==> config.mk <==
export PLATFORM = ihp-sg13g2
export DESIGN_NAME = pwm_deadtime_gen_flat
export DESIGN_NICKNAME = d
export VERILOG_FILES = /design/src/rtl/pwm_deadtime_gen_if.sv /design/src/rtl/pwm_deadtime_gen.sv /design/src/flat_wrapper.sv
export SDC_FILE = /design/constraint.sdc
export NUM_CORES = 1
export LEC_CHECK = 0
export BUFFER_PORTS_ARGS = -buffer_cell sg13g2_buf_4
export CORE_MARGIN = 18
export CORE_UTILIZATION = 54
export DETAILED_ROUTE_END_ITERATION = 7
export PLACE_DENSITY = 0.83
export SYNTH_ARGS = -nofsm -noshare
export SYNTH_HDL_FRONTEND = slang
export SYNTH_SLANG_ARGS = --single-unit
==> constraint.sdc <==
create_clock -name clk -period 1.1 [get_ports clk]
set_input_delay 0.055 -clock clk [delete_from_list [all_inputs] [get_ports clk]]
set_output_delay 0.055 -clock clk [all_outputs]
set_load 0.01 [all_outputs]
==> src/rtl/pwm_deadtime_gen_if.sv <==
// pwm_deadtime_gen_if
// Bus bundle between the MPPT duty-cycle controller side (master) and the
// complementary gate-drive generator (slave). Clock and reset are not part of
// the bundle; they stay plain ports on the generator.
interface pwm_deadtime_gen_if;
    logic       i_en;            // run request
    logic [7:0] i_duty_in;       // duty command, 0-255 carrier steps
    logic       i_duty_valid;    // one-cycle strobe, captures i_duty_in into shadow
    logic       i_fault_in;      // level-sensitive overcurrent/overvoltage fault
    logic       i_fault_clr;     // clears a latched fault once i_fault_in is low
    logic       o_hs_out;        // high-side gate drive
    logic       o_ls_out;        // low-side gate drive
    logic       o_period_start;  // one-cycle pulse at the start of each carrier period
    logic [7:0] o_duty_applied;  // clamped duty currently in effect
    logic       o_fault_active;  // fault latched

    modport master (
        output i_en, i_duty_in, i_duty_valid, i_fault_in, i_fault_clr,
        input  o_hs_out, o_ls_out, o_period_start, o_duty_applied, o_fault_active
    );

    modport slave (
        input  i_en, i_duty_in, i_duty_valid, i_fault_in, i_fault_clr,
        output o_hs_out, o_ls_out, o_period_start, o_duty_applied, o_fault_active
    );
endinterface

==> src/rtl/pwm_deadtime_gen.sv <==
// pwm_deadtime_gen
// Complementary high-side/low-side PWM generator for the DC-DC power stage.
// A fixed 256-step carrier (advanced every PRESCALE clocks) is compared with a
// clamped duty value that is reloaded from a shadow register only at period
// boundaries. Dead time is inserted before every gate rising edge, and a
// latched fault forces both gates low until explicitly cleared.
//
// Optional build macro PWM_SOFT_START_EN: when defined, every RUN entry from
// IDLE starts at DUTY_MIN and the applied duty then slews by at most one step
// per period toward the clamped shadow value. When undefined, the applied duty
// jumps straight to the clamped shadow value at each load.
module pwm_deadtime_gen #(
    parameter int DEADTIME = 4,    // dead time in clk cycles before each gate rising edge
    parameter int DUTY_MIN = 8,    // lower duty clamp, must exceed DEADTIME
    parameter int DUTY_MAX = 240,  // upper duty clamp, 256-DUTY_MAX must exceed DEADTIME
    parameter int PRESCALE = 1     // clk cycles per carrier step, 1 or more
) (
    input  logic              clk,
    input  logic              rst,
    pwm_deadtime_gen_if.slave bus
);

    // ------------------------------------------------------------------
    // Constants
    // ------------------------------------------------------------------
    localparam logic [1:0] ST_IDLE  = 2'd0;
    localparam logic [1:0] ST_RUN   = 2'd1;
    localparam logic [1:0] ST_FAULT = 2'd2;

    localparam logic [7:0]  C_DT         = 8'(DEADTIME);
    localparam logic [7:0]  C_DUTY_MIN   = 8'(DUTY_MIN);
    localparam logic [7:0]  C_DUTY_MAX   = 8'(DUTY_MAX);
    localparam logic [7:0]  C_SHADOW_RST = 8'd128;
    localparam logic [7:0]  C_CNT_LAST   = 8'hFF;
    localparam logic [15:0] C_PRE_LAST   = 16'(PRESCALE - 1);

    // Limit a duty command to the range that keeps both gate edges in every period.
    function automatic logic [7:0] clamp_duty(input logic [7:0] duty);
        logic [7:0] result;
        if (duty < C_DUTY_MIN) begin
            result = C_DUTY_MIN;
        end else if (duty > C_DUTY_MAX) begin
            result = C_DUTY_MAX;
        end else begin
            result = duty;
        end
        return result;
    endfunction

    // ------------------------------------------------------------------
    // State
    // ------------------------------------------------------------------
    logic [1:0]  r_state;
    logic [7:0]  r_cnt;          // carrier count
    logic [15:0] r_pre;          // clk cycles spent on the current carrier step
    logic [7:0]  r_shadow;       // latest duty command, not yet in effect
    logic [7:0]  r_duty;         // clamped duty in effect for the current period
    logic        r_raw_q;        // raw PWM from the previous cycle, for edge detection
    logic [7:0]  r_dt;           // cycles since the last raw transition, saturating
    logic        r_hs;
    logic        r_ls;
    logic        r_period_start;
    logic        r_fault_active;

    // ------------------------------------------------------------------
    // Combinational decode
    // ------------------------------------------------------------------
    logic       w_run;
    logic       w_start;         // IDLE -> RUN this cycle
    logic       w_step;          // carrier advances at the end of this cycle
    logic       w_wrap;          // carrier goes 255 -> 0 at the end of this cycle
    logic       w_reload;        // period boundary that continues running
    logic       w_raw;
    logic       w_gate_ok;       // dead time elapsed and no fault pending
    logic [7:0] w_target;
    logic [7:0] w_duty_entry;
    logic [7:0] w_duty_next;
    logic [7:0] w_dt_next;

    assign w_run     = (r_state == ST_RUN);
    // Fault has priority over en, so a pending fault blocks RUN entry.
    assign w_start   = (r_state == ST_IDLE) && bus.i_en && !bus.i_fault_in;
    assign w_step    = w_run && (r_pre == C_PRE_LAST);
    assign w_wrap    = w_step && (r_cnt == C_CNT_LAST);
    assign w_reload  = w_wrap && bus.i_en && !bus.i_fault_in;
    assign w_target  = clamp_duty(r_shadow);
    assign w_raw     = w_run && (r_cnt < r_duty);
    assign w_gate_ok = (w_dt_next == C_DT) && !bus.i_fault_in;

    // Choose the duty loaded on RUN entry and at each continuing period boundary.
    always_comb begin
        // NOTE: every always_comb output gets a default first so no path can infer a latch.
        w_duty_entry = w_target;
        w_duty_next  = w_target;
`ifdef PWM_SOFT_START_EN
        w_duty_entry = C_DUTY_MIN;
        if (w_target > r_duty) begin
            w_duty_next = r_duty + 8'd1;
        end else if (w_target < r_duty) begin
            w_duty_next = r_duty - 8'd1;
        end else begin
            w_duty_next = r_duty;
        end
`endif
    end

    // Dead-time counter next value: restart on any raw edge, otherwise count up and hold.
    always_comb begin
        w_dt_next = r_dt;
        if (w_raw != r_raw_q) begin
            w_dt_next = 8'd0;
        end else if (r_dt < C_DT) begin
            w_dt_next = r_dt + 8'd1;
        end
    end

    // ------------------------------------------------------------------
    // Sequential logic
    // ------------------------------------------------------------------

    // Operating-mode FSM: IDLE -> RUN on request, RUN -> FAULT on fault, RUN -> IDLE at a boundary with en low.
    always_ff @(posedge clk) begin
        // NOTE: state registers use non-blocking assignments so every always_ff samples pre-edge values.
        if (rst) begin
            r_state <= ST_IDLE;
        end else begin
            case (r_state)
                ST_IDLE: begin
                    if (w_start) begin
                        r_state <= ST_RUN;
                    end
                end
                ST_RUN: begin
                    if (bus.i_fault_in) begin
                        r_state <= ST_FAULT;
                    end else if (w_wrap && !bus.i_en) begin
                        r_state <= ST_IDLE;
                    end
                end
                ST_FAULT: begin
                    if (bus.i_fault_clr && !bus.i_fault_in) begin
                        r_state <= ST_IDLE;
                    end
                end
                default: begin
                    r_state <= ST_IDLE;
                end
            endcase
        end
    end

    // Carrier and prescaler: run only in RUN, held at zero otherwise or when a fault trips.
    always_ff @(posedge clk) begin
        if (rst) begin
            r_cnt <= 8'd0;
            r_pre <= 16'd0;
        end else if (!w_run || bus.i_fault_in) begin
            r_cnt <= 8'd0;
            r_pre <= 16'd0;
        end else if (w_step) begin
            r_cnt <= r_cnt + 8'd1;
            r_pre <= 16'd0;
        end else begin
            r_pre <= r_pre + 16'd1;
        end
    end

    // Shadow register: capture every duty strobe regardless of mode.
    always_ff @(posedge clk) begin
        if (rst) begin
            r_shadow <= C_SHADOW_RST;
        end else if (bus.i_duty_valid) begin
            r_shadow <= bus.i_duty_in;
        end
    end

    // Applied duty: loaded only on RUN entry and at continuing period boundaries, so a period never changes mid-way.
    always_ff @(posedge clk) begin
        if (rst) begin
            r_duty <= C_DUTY_MIN;
        end else if (w_start) begin
            r_duty <= w_duty_entry;
        end else if (w_reload) begin
            r_duty <= w_duty_next;
        end
    end

    // Period-start pulse: marks the first cycle of each carrier period at count 0.
    always_ff @(posedge clk) begin
        if (rst) begin
            r_period_start <= 1'b0;
        end else begin
            r_period_start <= w_start || w_reload;
        end
    end

    // Dead-time tracking: remember raw and the cycles elapsed since it last changed.
    always_ff @(posedge clk) begin
        if (rst) begin
            r_raw_q <= 1'b0;
            r_dt    <= 8'd0;
        end else begin
            r_raw_q <= w_raw;
            r_dt    <= w_dt_next;
        end
    end

    // Gate drivers: registered, only after the dead time, and dropped on the edge after a fault.
    always_ff @(posedge clk) begin
        if (rst) begin
            r_hs <= 1'b0;
            r_ls <= 1'b0;
        end else begin
            r_hs <= w_raw && w_gate_ok;
            r_ls <= !w_raw && w_run && w_gate_ok;
        end
    end

    // Fault latch: set when a fault trips RUN, cleared only by fault_clr with the fault gone.
    always_ff @(posedge clk) begin
        if (rst) begin
            r_fault_active <= 1'b0;
        end else if (w_run && bus.i_fault_in) begin
            r_fault_active <= 1'b1;
        end else if ((r_state == ST_FAULT) && bus.i_fault_clr && !bus.i_fault_in) begin
            r_fault_active <= 1'b0;
        end
    end

    // ------------------------------------------------------------------
    // Outputs
    // ------------------------------------------------------------------
    assign bus.o_hs_out       = r_hs;
    assign bus.o_ls_out       = r_ls;
    assign bus.o_period_start = r_period_start;
    assign bus.o_duty_applied = r_duty;
    assign bus.o_fault_active = r_fault_active;

endmodule

==> src/flat_wrapper.sv <==
// flat-port wrapper written by rule: the top's interface ports become plain ports
module pwm_deadtime_gen_flat 
#(
    parameter int DEADTIME = 4,                                                           
    parameter int DUTY_MIN = 8,                                             
    parameter int DUTY_MAX = 240,                                                        
    parameter int PRESCALE = 1                                              
)
  (clk, rst, bus_i_en, bus_i_duty_in, bus_i_duty_valid, bus_i_fault_in, bus_i_fault_clr, bus_o_hs_out, bus_o_ls_out, bus_o_period_start, bus_o_duty_applied, bus_o_fault_active);
  pwm_deadtime_gen_if bus_i ();
  input  logic clk;
  input  logic rst;
  input wire logic [$bits(bus_i.i_en)-1:0] bus_i_en;
  input wire logic [$bits(bus_i.i_duty_in)-1:0] bus_i_duty_in;
  input wire logic [$bits(bus_i.i_duty_valid)-1:0] bus_i_duty_valid;
  input wire logic [$bits(bus_i.i_fault_in)-1:0] bus_i_fault_in;
  input wire logic [$bits(bus_i.i_fault_clr)-1:0] bus_i_fault_clr;
  output wire logic [$bits(bus_i.o_hs_out)-1:0] bus_o_hs_out;
  output wire logic [$bits(bus_i.o_ls_out)-1:0] bus_o_ls_out;
  output wire logic [$bits(bus_i.o_period_start)-1:0] bus_o_period_start;
  output wire logic [$bits(bus_i.o_duty_applied)-1:0] bus_o_duty_applied;
  output wire logic [$bits(bus_i.o_fault_active)-1:0] bus_o_fault_active;
  assign bus_i.i_en = bus_i_en;
  assign bus_i.i_duty_in = bus_i_duty_in;
  assign bus_i.i_duty_valid = bus_i_duty_valid;
  assign bus_i.i_fault_in = bus_i_fault_in;
  assign bus_i.i_fault_clr = bus_i_fault_clr;
  assign bus_o_hs_out = bus_i.o_hs_out;
  assign bus_o_ls_out = bus_i.o_ls_out;
  assign bus_o_period_start = bus_i.o_period_start;
  assign bus_o_duty_applied = bus_i.o_duty_applied;
  assign bus_o_fault_active = bus_i.o_fault_active;
  pwm_deadtime_gen #(.DEADTIME(DEADTIME), .DUTY_MIN(DUTY_MIN), .DUTY_MAX(DUTY_MAX), .PRESCALE(PRESCALE)) u_core (.clk(clk), .rst(rst), .bus(bus_i));
endmodule
# Word level (Yosys, flattened, before mapping)
# Cells that the tools add are included.
[op_classes] addsub=3 magnitude_cmp=4 n_eq_ne=8 n_mux=13 reduce_logical=29
[op_table] cell="two-way mux 8 bit" n=6
[op_table] cell="adder 16 x 1 -> 16 bit (second input constant)" n=1
[op_table] cell="adder 8 x 1 -> 8 bit (second input constant)" n=2
[op_table] cell="logical AND 1 bit" n=16
[op_table] cell="logical NOT 16 bit" n=1
[op_table] cell="== test 8 x 3 -> 1 bit (second input constant)" n=1
[op_table] cell="== test 8 bit (second input constant)" n=1
[op_table] cell="greater-than comparator 8 bit (second input constant)" n=1
[op_table] cell="< comparator 8 x 3 -> 1 bit (second input constant)" n=1
[op_table] cell="< comparator 8 x 4 -> 1 bit (second input constant)" n=1
[op_table] cell="< comparator 8 bit" n=1
[op_table] cell="two-way mux 2 bit" n=4
[op_table] cell="one-hot mux 2 bit (3 select lines)" n=1
[op_table] cell="logical NOT 1 bit" n=4
[op_table] cell="!= test 2 x 1 -> 1 bit (second input constant)" n=2
[op_table] cell="nonzero test 2 bit" n=2
[op_table] cell="!= test 3 bit (second input constant)" n=1
[op_table] cell="AND reduction 3 bit" n=1
[op_table] cell="OR reduction 3 bit" n=1
[op_table] cell="== test 2 x 1 -> 1 bit (second input constant)" n=1
[op_table] cell="== test 2 bit (second input constant)" n=1
[op_table] cell="logical NOT 2 bit" n=1
[op_table] cell="logical OR 1 bit" n=2
[op_table] cell="two-way mux 1 bit" n=2
[op_table] cell="2 further kinds" n=2
[word_totals] ff_bits=55 out_inout_bits=12 word_cells=68

# Logic depth before layout (Yosys ltp)
# Gate-level depths: netlist (run 1).
[depth] depth_word=7 mapped_depth=8 ltp_nobuf=6

# Worst setup path after synthesis (run 1)
# Ideal clock, no wire load.
[synth_timing] path_kind="reg2reg" from="reg u_core.r_pre[0]" to="reg u_core.r_pre[11]" setup_ps=120 arrival_time_ps=1062 required_time_ps=980 slack_ps=-82 stages_incl_launch_ff=8 synth_period_minus_slack_ps=1182 cell_sequence="dfrbpq_1 -> nand4_1 -> nor3_2 -> and3_1 -> buf_8 -> nand4_1 -> xor2_1 -> nor2_2"
[synth_via] elab_chain_cells=3
[synth_rtl] element="start: declaration" line_no="pwm_deadtime_gen.sv:55" text="logic [15:0] r_pre;"
[synth_rtl] element="start signal: assignment" line_no="pwm_deadtime_gen.sv:164" text="r_pre <= r_pre + 16'd1;"
[synth_rtl] element="branches (longest 3 deep; another with adder 16 x 1 -> 16 bit)"
# Parallel ways; which one is timed is not known.
# A chain may end at the register's enable or synchronous reset.

# Final worst setup path (run 1)
[layout_timing] from="reg u_core.r_pre[11]" to="reg u_core.r_period_start (netlist: u_core.bus.o_period_start)"
[layout_via] elab_chain_cells=6
[layout_rtl] element="logical NOT 16 bit" line_no="pwm_deadtime_gen.sv:83" text="assign w_step = w_run && (r_pre == C_PRE_LAST);"
[layout_rtl] element="logical AND 1 bit" line_no="pwm_deadtime_gen.sv:83"
[layout_rtl] element="logical AND 1 bit" line_no="pwm_deadtime_gen.sv:84" text="assign w_wrap = w_step && (r_cnt == C_CNT_LAST);"
[layout_rtl] element="logical AND 1 bit (2 in series)" line_no="pwm_deadtime_gen.sv:85" text="assign w_reload = w_wrap && bus.i_en && !bus.i_fault_in;"
[layout_rtl] element="logical OR 1 bit" line_no="pwm_deadtime_gen.sv:193" text="r_period_start <= w_start || w_reload;"
[layout_rtl] element="end signal: assignment" line_no="pwm_deadtime_gen.sv:193"
[layout_rtl] element="end: declaration" line_no="pwm_deadtime_gen.sv:62" text="logic r_period_start;"
# Every way passes these cells.

==> flow_summary_export.csv, run 1 <==
group,metric,value,unit
worst_hold_path,hold_depth,3,
floorplan,io_pins,26,
worst_hold_path,whs_endpoint,"u_core.r_shadow[7]",
global_route,grt_pass1_vias,2756,
floorplan,tap_cells,0,
final_layout,layout.nets,493,
worst_hold_path,min_path_type,"input pin to flip-flop",
worst_setup_path,rr_startpoint,"u_core.r_pre[11]",
floorplan,core_area,9765,um2
worst_setup_path,end_kind,"flip-flop",
worst_setup_path,path_class,"flip-flop to flip-flop",
pwr,powerDensity,543.7,nW/um2
routing,via_per_inst,5.553,
yosys,synth_top_flop_cell,"dfrbpq_1",
worst_setup_path,arrival,1.28,ns
floorplan,die_h,135.7,um
yosys,syn_inst,325,
floorplan,initial_core_util,0.5492,
status,outcome,"finished with violations",
sta,tightest_slew,0.3142,ns
final_layout,regArea,2711,um2
final_layout,area_growth,31.33,%
status,violations,"negative setup slack",
sta,rsz0062_at_grt,"yes",
pwr,p_leak,211.9,nW
worst_hold_path,hp-start,"bus_i_duty_in[7]",
place,port_buffers,25,
final_layout,final_common_cell,"buf_1",
clock_tree,cts_tree,"built",
routing,dr_wl_metal3,3.947,mm
global_route,overflow,0,
sta,slew_violations,0,
routing,drt-metal2-wl,5.193,mm
yosys,syn_area,5363,um2
pwr,finalPower,3.830,mW
place,placed_cell_area,6445,um2
routing,vias,2671,
floorplan,die-area,18400,um2
clock_tree,cts_inserted_buffers,9,
place,finalWeightedCongestion,0.4914,
sta,fin_skew,0.008312,ns
yosys,yosysSeqAreaShare,0.5024,
global_route,grt_pass1_wl,16.11,mm
final_layout,multiInputGateArea,2616,um2
yosys,synth-seq-cells,55,
clock_tree,clock_latency,0.24,ns
routing,drc_errors,0,
routing,drtPass1Iterations,4,
final_layout,drive_gt1_frac,0.1622,
clock_tree,clockBufferDepth,2,
sta,drv_fanout,0,
worst_setup_path,r2r_slack,-0.05,ns
final_layout,final_core_util,0.7213,
worst_setup_path,cp_max_fo,8,
yosys,synth.distinct_cells,33,
sta,hold_viol_final,0,
floorplan,fp.dieW,135.7,um
clock_tree,clock_sinks,55,
final_layout,num_antenna_cells,0,
sta,final-setup-viol-count,23,
global_route,grt_start_max_net_pins,9,
global_route,grt_usage,0.07644,
sta,slew-limit-headroom,0.8747,
final_layout,layout_common_cells,"buf_1, tiehi, dfrbpq_1",
clock_tree,htreeDepth,3,
sta,fmax,867.1,MHz
clock_tree,root_buffer,"buf_4",
worst_setup_path,timing.rr.end,"u_core.bus.o_period_start",
yosys,synth_warnings,1,
worst_setup_path,crit_required,1.23,ns
routing,wl,9.723,mm
sta,min_period,1.153,ns
routing,metal4WireLength,582,um
floorplan,placementRows,26,
final_layout,nFillCells,447,
run,maxCapViolCount,0,
pwr,peakVddDrop,4.155,mV
routing,drtIter0Drc,205,
routing,wl_per_cell,20.21,um
place,dp_hpwl,7.188,mm
worst_setup_path,reg2reg_depth,9,
routing,drtAntennaViolNets,0,
sta,worst_slack,-0.05330,ns
sta,timing.final.crit_share,1.048,
final_layout,stdcell_area,7044,um2
worst_setup_path,cp-start-kind,"flip-flop",
yosys,synth_area_per_cell,16.50,um2
global_route,antenna_found_initial,0,
clock_tree,clk_pin_slew_worst_paths,0.05,ns
## sequential cells by signal (all words and copies together) (netlist names)
name and count:
u_core.bus.o_duty_applied 8, u_core.bus.o_fault_active 1, u_core.bus.o_hs_out 1, u_core.bus.o_ls_out 1
u_core.bus.o_period_start 1, u_core.r_cnt 8, u_core.r_dt 8, u_core.r_pre 16
u_core.r_raw_q 1, u_core.r_shadow 8, u_core.r_state 2
## critical path: stages (launching register included)
cell	delay, ns
dfrbpq_2	0.21
nor4_2	0.16
nand3_1	0.10
or2_1	0.14
buf_4	0.11
nor2_2	0.08
buf_8	0.10
buf_1	0.07
o21ai_1	0.05
inv_1	0.03
## cell families (layout without fill, tap and decap cells)
kind of cell,after synthesis,in the layout,synth area share
xor+xnor,24,24,0.06496
simple gates,183,183,0.3119
other cells,1,55,0.001353
buf+inv,22,124,0.03180
compound gates,31,31,0.05712
mux,9,9,0.03045
flops,55,55,0.5024
## synth_stat cells (2+ instances only)
cell	instances	area share
buf_2	4	0.0068
or4_1	3	0.0081
nor2_1	38	0.051
nand3b_1	2	0.0047
nor3_1	13	0.022
nand4_1	5	0.010
xor2_1	8	0.022
and3_1	11	0.026
nor2b_1	8	0.014
nand3_1	32	0.054
a221oi_1	2	0.0054
a21oi_1	15	0.025
a22oi_1	8	0.016
and2_1	9	0.015
nor2_2	3	0.0061
o21ai_1	6	0.010
nand2_1	19	0.026
buf_1	5	0.0068
or2_1	9	0.015
xnor2_1	16	0.043
mux2_1	9	0.030
inv_1	11	0.011
dfrbpq_1	55	0.50
nor4_1	10	0.020
nand2b_1	16	0.027
## power breakdown
group	switching (mW)	total, mW	internal [mW]
combinational	0.150	0.293	0.143
clock	0.427	0.762	0.335
sequential	0.0291	2.77	2.75
total	0.606	3.83	3.22
## cell type report
class                      count  share of cell area
multi-input combinational    247              0.3715
timing repair buffer         100              0.1558
clock buffer                  12             0.02164
tie                           55             0.05667
sequential                    55              0.3849
inverter                      11            0.008758
clock inverter                 1           0.0007728
## how the worst max path moves through the flow
stage	endpoint	cells after the start	slack [ns]	from
detailed placement	u_core.bus.o_duty_applied[0]	7	-0.08	u_core.r_pre[8]
floorplan	u_core.r_pre[11]	7	-0.06	u_core.r_pre[1]
CTS	u_core.r_pre[15]	6	-0.02	u_core.r_pre[0]
global placement	u_core.bus.o_duty_applied[0]	7	-0.05	u_core.r_pre[6]
global route	u_core.r_cnt[1]	8	-0.13	u_core.r_pre[11]
finish	u_core.bus.o_period_start	9	-0.05	u_core.r_pre[11]
## through the flow
step | hold slack (ns) | cells | setup slack (ns) | TNS, ns
after floorplan | 0.1163 | 379 | -0.05541 | -0.1336
after global placement | 0.2175 | 449 | -0.05184 | -0.5815
after detailed placement | 0.2204 | 449 | -0.07654 | -1.168
after CTS | 0.0007995 | 480 | -0.02497 | -0.09399
after global routing | 0.01874 | 481 | -0.1303 | -3.031
final | 0.03263 | 481 | -0.05330 | -0.5348
## timing repair
action | in CTS | in global routing
endpoints found under the hold margin | 7 | 1
pin swaps | 7 | 11
setup buffers | 8 | 3
gates resized for setup | 17 | 13
endpoints found under the setup margin | 30 | 36
hold buffers | 10 | 1
## per-layer routing
layer	track usage	vias to the layer above	share of wire
Metal4	0.002584	0	0.060
Metal3	0.1144	106	0.41
Metal1	-	1420	-
Metal2	0.1990	1145	0.53
Metal5	0	-	0
Power figures use the tool's default switching activity.
==> run 2, diff against run 1 <==
==> constraint.sdc (replaced) <==
create_clock -name clk -period 1.1 [get_ports clk]
set_input_delay 0.055 -clock clk [delete_from_list [all_inputs] [get_ports clk]]
set_output_delay 0.055 -clock clk [all_outputs]
set_load 0.05 [all_outputs]
==> run 2 against run 1 <==
  * The run still ends with negative setup slack unresolved
  * Combinational power is 6% higher
  * Core utilization is 0.24 points higher
  * Register-to-register slack lost 0.05 ns
  * Critical path type unchanged
  * Largest power group unchanged
==> flow_summary_export.csv, run 2 (synthesis results as in run 1) <==
group,metric,value,unit
status,outcome,"finished with violations",
status,violations,"negative setup slack",
final_layout,drive_gt1_frac,0.1783,
floorplan,die_h,135.7,um
final_layout,final_common_cell,"buf_1",
sta,slew-limit-headroom,0.8905,
global_route,overflow,0,
global_route,grt_start_max_net_pins,9,
worst_setup_path,path_class,"flip-flop to flip-flop",
floorplan,placementRows,26,
floorplan,core_area,9765,um2
sta,fmax,829.9,MHz
floorplan,tap_cells,0,
floorplan,initial_core_util,0.5492,
final_layout,layout.nets,497,
sta,timing.final.crit_share,1.095,
worst_setup_path,end_kind,"flip-flop",
place,port_buffers,25,
clock_tree,root_buffer,"buf_4",
sta,min_period,1.205,ns
clock_tree,clock_sinks,55,
place,placed_cell_area,6525,um2
routing,drtAntennaViolNets,0,
sta,drv_fanout,0,
final_layout,layout_common_cells,"buf_1, tiehi, dfrbpq_1",
final_layout,area_growth,31.77,%
worst_hold_path,hold_depth,4,
routing,wl,9.667,mm
worst_setup_path,arrival,1.33,ns
floorplan,io_pins,26,
global_route,antenna_found_initial,0,
sta,worst_slack,-0.1050,ns
sta,tightest_slew,0.2747,ns
final_layout,regMostFlops,"u_core.r_pre",
sta,final-setup-viol-count,23,
sta,slew_violations,0,
sta,rsz0062_at_grt,"yes",
routing,wl_per_cell,19.81,um
sta,hold_viol_final,0,
routing,vias,2667,
clock_tree,cts_inserted_buffers,9,
worst_setup_path,crit_required,1.23,ns
pwr,powerDensity,549.1,nW/um2
sta,fin_skew,0.004233,ns
routing,drc_errors,0,
global_route,grt_pass1_wl,16.03,mm
routing,drtPass1Iterations,4,
place,finalWeightedCongestion,0.4826,
clock_tree,cts_tree,"built",
floorplan,fp.dieW,135.7,um
floorplan,die-area,18400,um2
worst_hold_path,min_path_type,"input pin to flip-flop",
pwr,finalPower,3.880,mW
clock_tree,clk_pin_slew_worst_paths,0.05,ns
worst_setup_path,cp-start-kind,"flip-flop",
clock_tree,htreeDepth,3,
global_route,grt_usage,0.07633,
global_route,grt_pass1_vias,2767,
routing,drtIter0Drc,121,
worst_setup_path,cpMaxStageDelayCell,"dfrbpq_2",
worst_setup_path,crit_chain,"nor4_2 > nand3_1 > or2_1 > buf_4 > nor2_2 > buf_1 > o21ai_1 > inv_1",
final_layout,largest_reg_flops,16,
sta,whs,0.07691,ns
run,maxCapViolCount,0,
worst_setup_path,cp_max_fo,8,
final_layout,stdcell_area,7067,um2
place,dp_hpwl,7.296,mm
routing,via_per_inst,5.465,
final_layout,num_antenna_cells,0,
clock_tree,clock_latency,0.24,ns
pwr,p_leak,212.2,nW
worst_setup_path,cp_slowest_stage_delay,0.19,ns
clock_tree,clockBufferDepth,2,
pwr,peakVddDrop,6.019,mV
worst_setup_path,reg2reg_depth,8,
run 2: changes by cell type in the layout (fill, tap and decap cells not counted), sizes merged:
cell / previous run / this run
buf: 101 / 108
run 2: critical path: cells and delay by family (launching register included):
kind,cells,cell delay (ns)
flip-flops,1,0.19
AO/OA/AOI/OAI,1,0.06
buffers and inverters,3,0.25
AND/OR/NAND/NOR,4,0.59
run 2: through the flow:
stage	setup TNS [ns]	util	instances	setup slack, ns
2_1_floorplan	-0.3410	-	379	-0.05541
3_3_place_gp	-0.2071	0.6682	451	-0.03653
3_5_place_dp	-3.251	0.6682	451	-0.1699
4_1_cts	-0.2814	0.7191	487	-0.05536
5_1_grt	-3.616	0.7237	488	-0.1641
6_report	-0.8639	0.7237	488	-0.1050
run 2: where the power goes:
part | internal (mW) | total [mW] | switching [mW]
Sequential | 2.75 | 2.78 | 0.0282
Clock | 0.366 | 0.792 | 0.426
Combinational | 0.146 | 0.312 | 0.166
run 2: area by class of cell:
class / count / area [um2]
Clock buffer: 15 / 174.2
Timing Repair Buffer: 104 / 1080
Inverter: 11 / 61.69
Clock inverter: 1 / 5.443
Multi-Input combinational cell: 247 / 2625
Tie cell: 55 / 399.2
Fill cell: 441 / 2698
Sequential cell: 55 / 2722
run 2: path summary, 6_finish.rpt:
path,startpoint,end,slack (ns)
hold reg to reg,u_core.r_shadow[2],u_core.r_shadow[2],0.33
setup reg to reg,u_core.r_pre[3],u_core.bus.o_period_start,-0.10
setup / recovery,u_core.r_pre[3],u_core.bus.o_period_start,-0.10
hold / removal,bus_i_fault_clr,u_core.r_state[1],0.08
run 2: repair_timing:
item / in CTS / in global routing
gates resized for setup: 15 / 10
hold endpoints to repair: 10 / 0
endpoints found under the setup margin: 41 / 44
setup buffers: 9 / 5
pin swaps: 16 / 10
hold buffers: 11 / 0
run 2: metal layers:
metal	vias up	global-route usage	routed length [um]
Metal2	1167	0.1995	5495
Metal5	-	0	0
Metal1	1433	-	-
Metal3	67	0.1154	3911
Metal4	0	0.0002584	259
==> run 3, diff against run 2 <==
--- a/config.mk
+++ b/config.mk
@@ -5,9 +5,10 @@
 export SDC_FILE = /design/constraint.sdc
 export NUM_CORES = 1
 export LEC_CHECK = 0
+export ABC_AREA = 1
 export BUFFER_PORTS_ARGS = -buffer_cell sg13g2_buf_4
 export CORE_MARGIN = 18
-export CORE_UTILIZATION = 54
+export CORE_UTILIZATION = 53
 export DETAILED_ROUTE_END_ITERATION = 7
 export PLACE_DENSITY = 0.83
 export SYNTH_ARGS = -nofsm -noshare
==> run 3 against run 2 <==
  * The run still ends with negative setup slack unresolved
  * First-iteration DRC count increased by 74%
  * Die area decreased by 6.5%
  * Clock power increased by 3.3%
  * Non-clock buffer count increased by 17
  * Routed wire length increased by 12%
  * Final area decreased by 1.9%
  * Fmax decreased by 18%
  * Synthesized cell count decreased by 2.8%
  * Setup slack got worse by 0.26 ns
  * Cell count increased by 2.7%
  * Combinational power increased by 65%
  * Critical path type unchanged
  * Largest cell class unchanged
==> flow_summary_export.csv, run 3 <==
group,metric,value,unit
run,maxCapViolCount,0,
routing,drc_errors,0,
sta,fin_skew,0.009009,ns
status,violations,"negative setup slack",
yosys,syn_area,4805,um2
routing,drtIter0Drc,210,
routing,metal4WireLength,1.004,mm
floorplan,io_pins,26,
clock_tree,clockBufferDepth,2,
global_route,grt_pass1_wl,14.78,mm
routing,drtAntennaViolNets,0,
yosys,synth_area_per_cell,15.20,um2
routing,drt-metal2-wl,5.750,mm
worst_setup_path,cpMaxStageDelayCell,"dfrbpq_2",
global_route,antenna_found_initial,0,
final_layout,largest_reg_flops,16,
pwr,intPower,3.382,mW
clock_tree,cts_tree,"built",
yosys,synth.top_cell.area_share,0.5608,
sta,min_period,1.468,ns
clock_tree,clk_pin_slew_worst_paths,0.05,ns
global_route,grt_start_max_net_pins,9,
final_layout,nFillCells,317,
yosys,synth-seq-cells,55,
global_route,grt_pass1_vias,2616,
worst_setup_path,crit_required,1.22,ns
routing,dr_wl_metal3,4.113,mm
final_layout,layout.nets,510,
worst_setup_path,arrival,1.58,ns
routing,vias,2736,
floorplan,fp.dieW,131.2,um
final_layout,drive_gt1_frac,0.3014,
clock_tree,clock_sinks,55,
pwr,powerDensity,598.4,nW/um2
sta,drv_fanout,0,
final_layout,final_core_util,0.8080,
global_route,grt_usage,0.07469,
worst_setup_path,cp_max_fo,2,
yosys,syn_inst,316,
routing,drtPass1Iterations,4,
sta,hold_viol_final,0,
yosys,yosysMostFrequentCell,"nor2_1",
place,dp_hpwl,6.405,mm
floorplan,initial_core_util,0.5601,
yosys,netlist_top_cells_area,"dfrbpq_1, nor2_1, inv_1",
routing,wl_per_cell,21.69,um
sta,tightest_slew,0.2305,ns
final_layout,area_growth,44.26,%
yosys,yosys.area.top_type,"dfrbpq_1",
routing,via_per_inst,5.461,
yosys,synth_top_flop_cell,"dfrbpq_1",
worst_setup_path,crit_chain,"nor2_2 > nand3_1 > nor3_2 > nand2_2 > nor3_2 > and2_2 > nand2_2 > nor2_2 > buf_2 > o21ai_1 > nor2b_1",
floorplan,placementRows,24,
yosys,synth_warnings,1,
worst_setup_path,cp_slowest_stage_delay,0.20,ns
floorplan,die-area,17220,um2
sta,fmax,681.2,MHz
routing,wl,10.87,mm
pwr,p_leak,156.0,nW
final_layout,regArea,2722,um2
sta,slew-limit-headroom,0.9081,
pwr,p_clk_frac,0.197,
sta,slew_violations,0,
pwr,power_switching,766.0,uW
sta,rsz0062_at_grt,"yes",
pwr,combPwrFrac,0.124,
place,port_buffers,25,
clock_tree,clock_latency,0.24,ns
floorplan,die_h,131.2,um
final_layout,regMostFlops,"u_core.r_pre",
floorplan,core_area,8578,um2
clock_tree,cts_inserted_buffers,9,
yosys,ys_top_cells_by_count,"nor2_1, dfrbpq_1, inv_1, nand2_1, nor3_1",
sta,worst_slack,-0.3679,ns
sta,timing.final.crit_share,1.334,
sta,finalSetupTns,-8.223,ns
final_layout,num_antenna_cells,0,
worst_setup_path,end_kind,"flip-flop",
worst_hold_path,min_path_type,"input pin to flip-flop",
place,finalWeightedCongestion,0.4891,
worst_setup_path,path_class,"flip-flop to flip-flop",
sta,final-setup-viol-count,45,
status,outcome,"finished with violations",
clock_tree,htreeDepth,3,
final_layout,final_common_cell,"buf_1",
pwr,p_sw_frac,0.1847,
final_layout,layout_common_cells,"buf_1, tiehi, nor2_1",
worst_setup_path,cp-start-kind,"flip-flop",
worst_setup_path,r2r_slack,-0.37,ns
pwr,peakVddDrop,6.985,mV
final_layout,multiInputGateArea,2068,um2
clock_tree,root_buffer,"buf_4",
yosys,synth.distinct_cells,25,
floorplan,tap_cells,0,
global_route,overflow,0,
pwr,power.share.sequential,0.678,
yosys,yosysSeqAreaShare,0.5608,
==> run 3: cell types whose count changed after synthesis, moves of 7 or more <==
cell	change
and2_1	-7
and3_1	-11
inv_1	+37
mux2_1	-9
nand2_1	+10
nand2b_1	-11
nand3_1	-18
nor2_1	+25
nor3_1	+11
o21ai_1	+7
or2_1	-9
xnor2_1	-15
==> run 3: power groups by stage <==
stage	Clock [mW]	Combinational (mW)	Sequential (mW)
after floorplan	0	0.205	2.88
after global placement	0	0.366	2.85
after global routing	0.912	0.561	2.81
final	0.818	0.516	2.81
after CTS	0.818	0.408	2.81
after detailed placement	0	0.375	2.85
==> run 3: critical path, delay by kind of cell (launching register included) <==
family / cells / cell delay (ns)
and+or+nand+nor: 9 / 0.98
buffers and inverters: 1 / 0.10
DFF: 1 / 0.20
AOI/OAI and AO/OA: 1 / 0.06
==> run 3: final timing paths <==
path | from | end | cells past startpoint
worst max-delay path | u_core.r_pre[10] | u_core.r_cnt[6] | 11
worst min-delay path | bus_i_duty_in[1] | u_core.r_shadow[1] | 3
worst max register to register | u_core.r_pre[10] | u_core.r_cnt[6] | 11
worst min register to register | u_core.r_pre[0] | u_core.r_pre[0] | 1
==> run 3: area by class of cell <==
cell class              count  share of cell area
multi-input cells         205              0.2984
tie cells                  55             0.05759
clock buffers              15             0.02513
inverters                  49             0.04503
repair buffers            121              0.1804
clock inverters             1           0.0007853
flip-flops and latches     55              0.3927
==> run 3: metrics by stage <==
step                hold slack, ns  worst slack [ns]  instances  cell area [um2]  power, mW
CTS                       0.008723           -0.2105        487             6574      4.036
global route             -0.006737           -0.4781        501             6931      4.286
finish                     0.01501           -0.3679        501             6931      4.148
floorplan                   0.1367           -0.1889        370             5258      3.083
global placement            0.2205           -0.2001        460             6102      3.213
detailed placement          0.2223           -0.2560        460             6102      3.225
==> run 3: kinds of logic (layout without fill, tap and decap cells) <==
logic type      Yosys count  in the layout  share of synthesized area
compound gates           34             34                    0.06681
xor+xnor                  3              3                   0.009064
buf+inv                  55            186                    0.06496
flops                    55             55                     0.5608
other cells               1             55                   0.001511
simple gates            168            168                     0.2968
==> run 3: per-layer routing <==
layer   part of all wire  GRT usage  up-vias
Metal2              0.53     0.2011     1226
Metal3              0.38     0.1095      135
Metal1                 -          -     1375
Metal4             0.092          0        0
Metal5                 0          0        -
==> run 3: repair_timing <==
action | 4_1_cts | 5_1_grt
resized for setup | 45 | 52
setup buffers | 19 | 17
endpoints found under the setup margin | 40 | 45
pin swaps | 15 | 20
gates cloned | 0 | 0
hold buffers | 1 | 1
hold endpoints to repair | 1 | 1
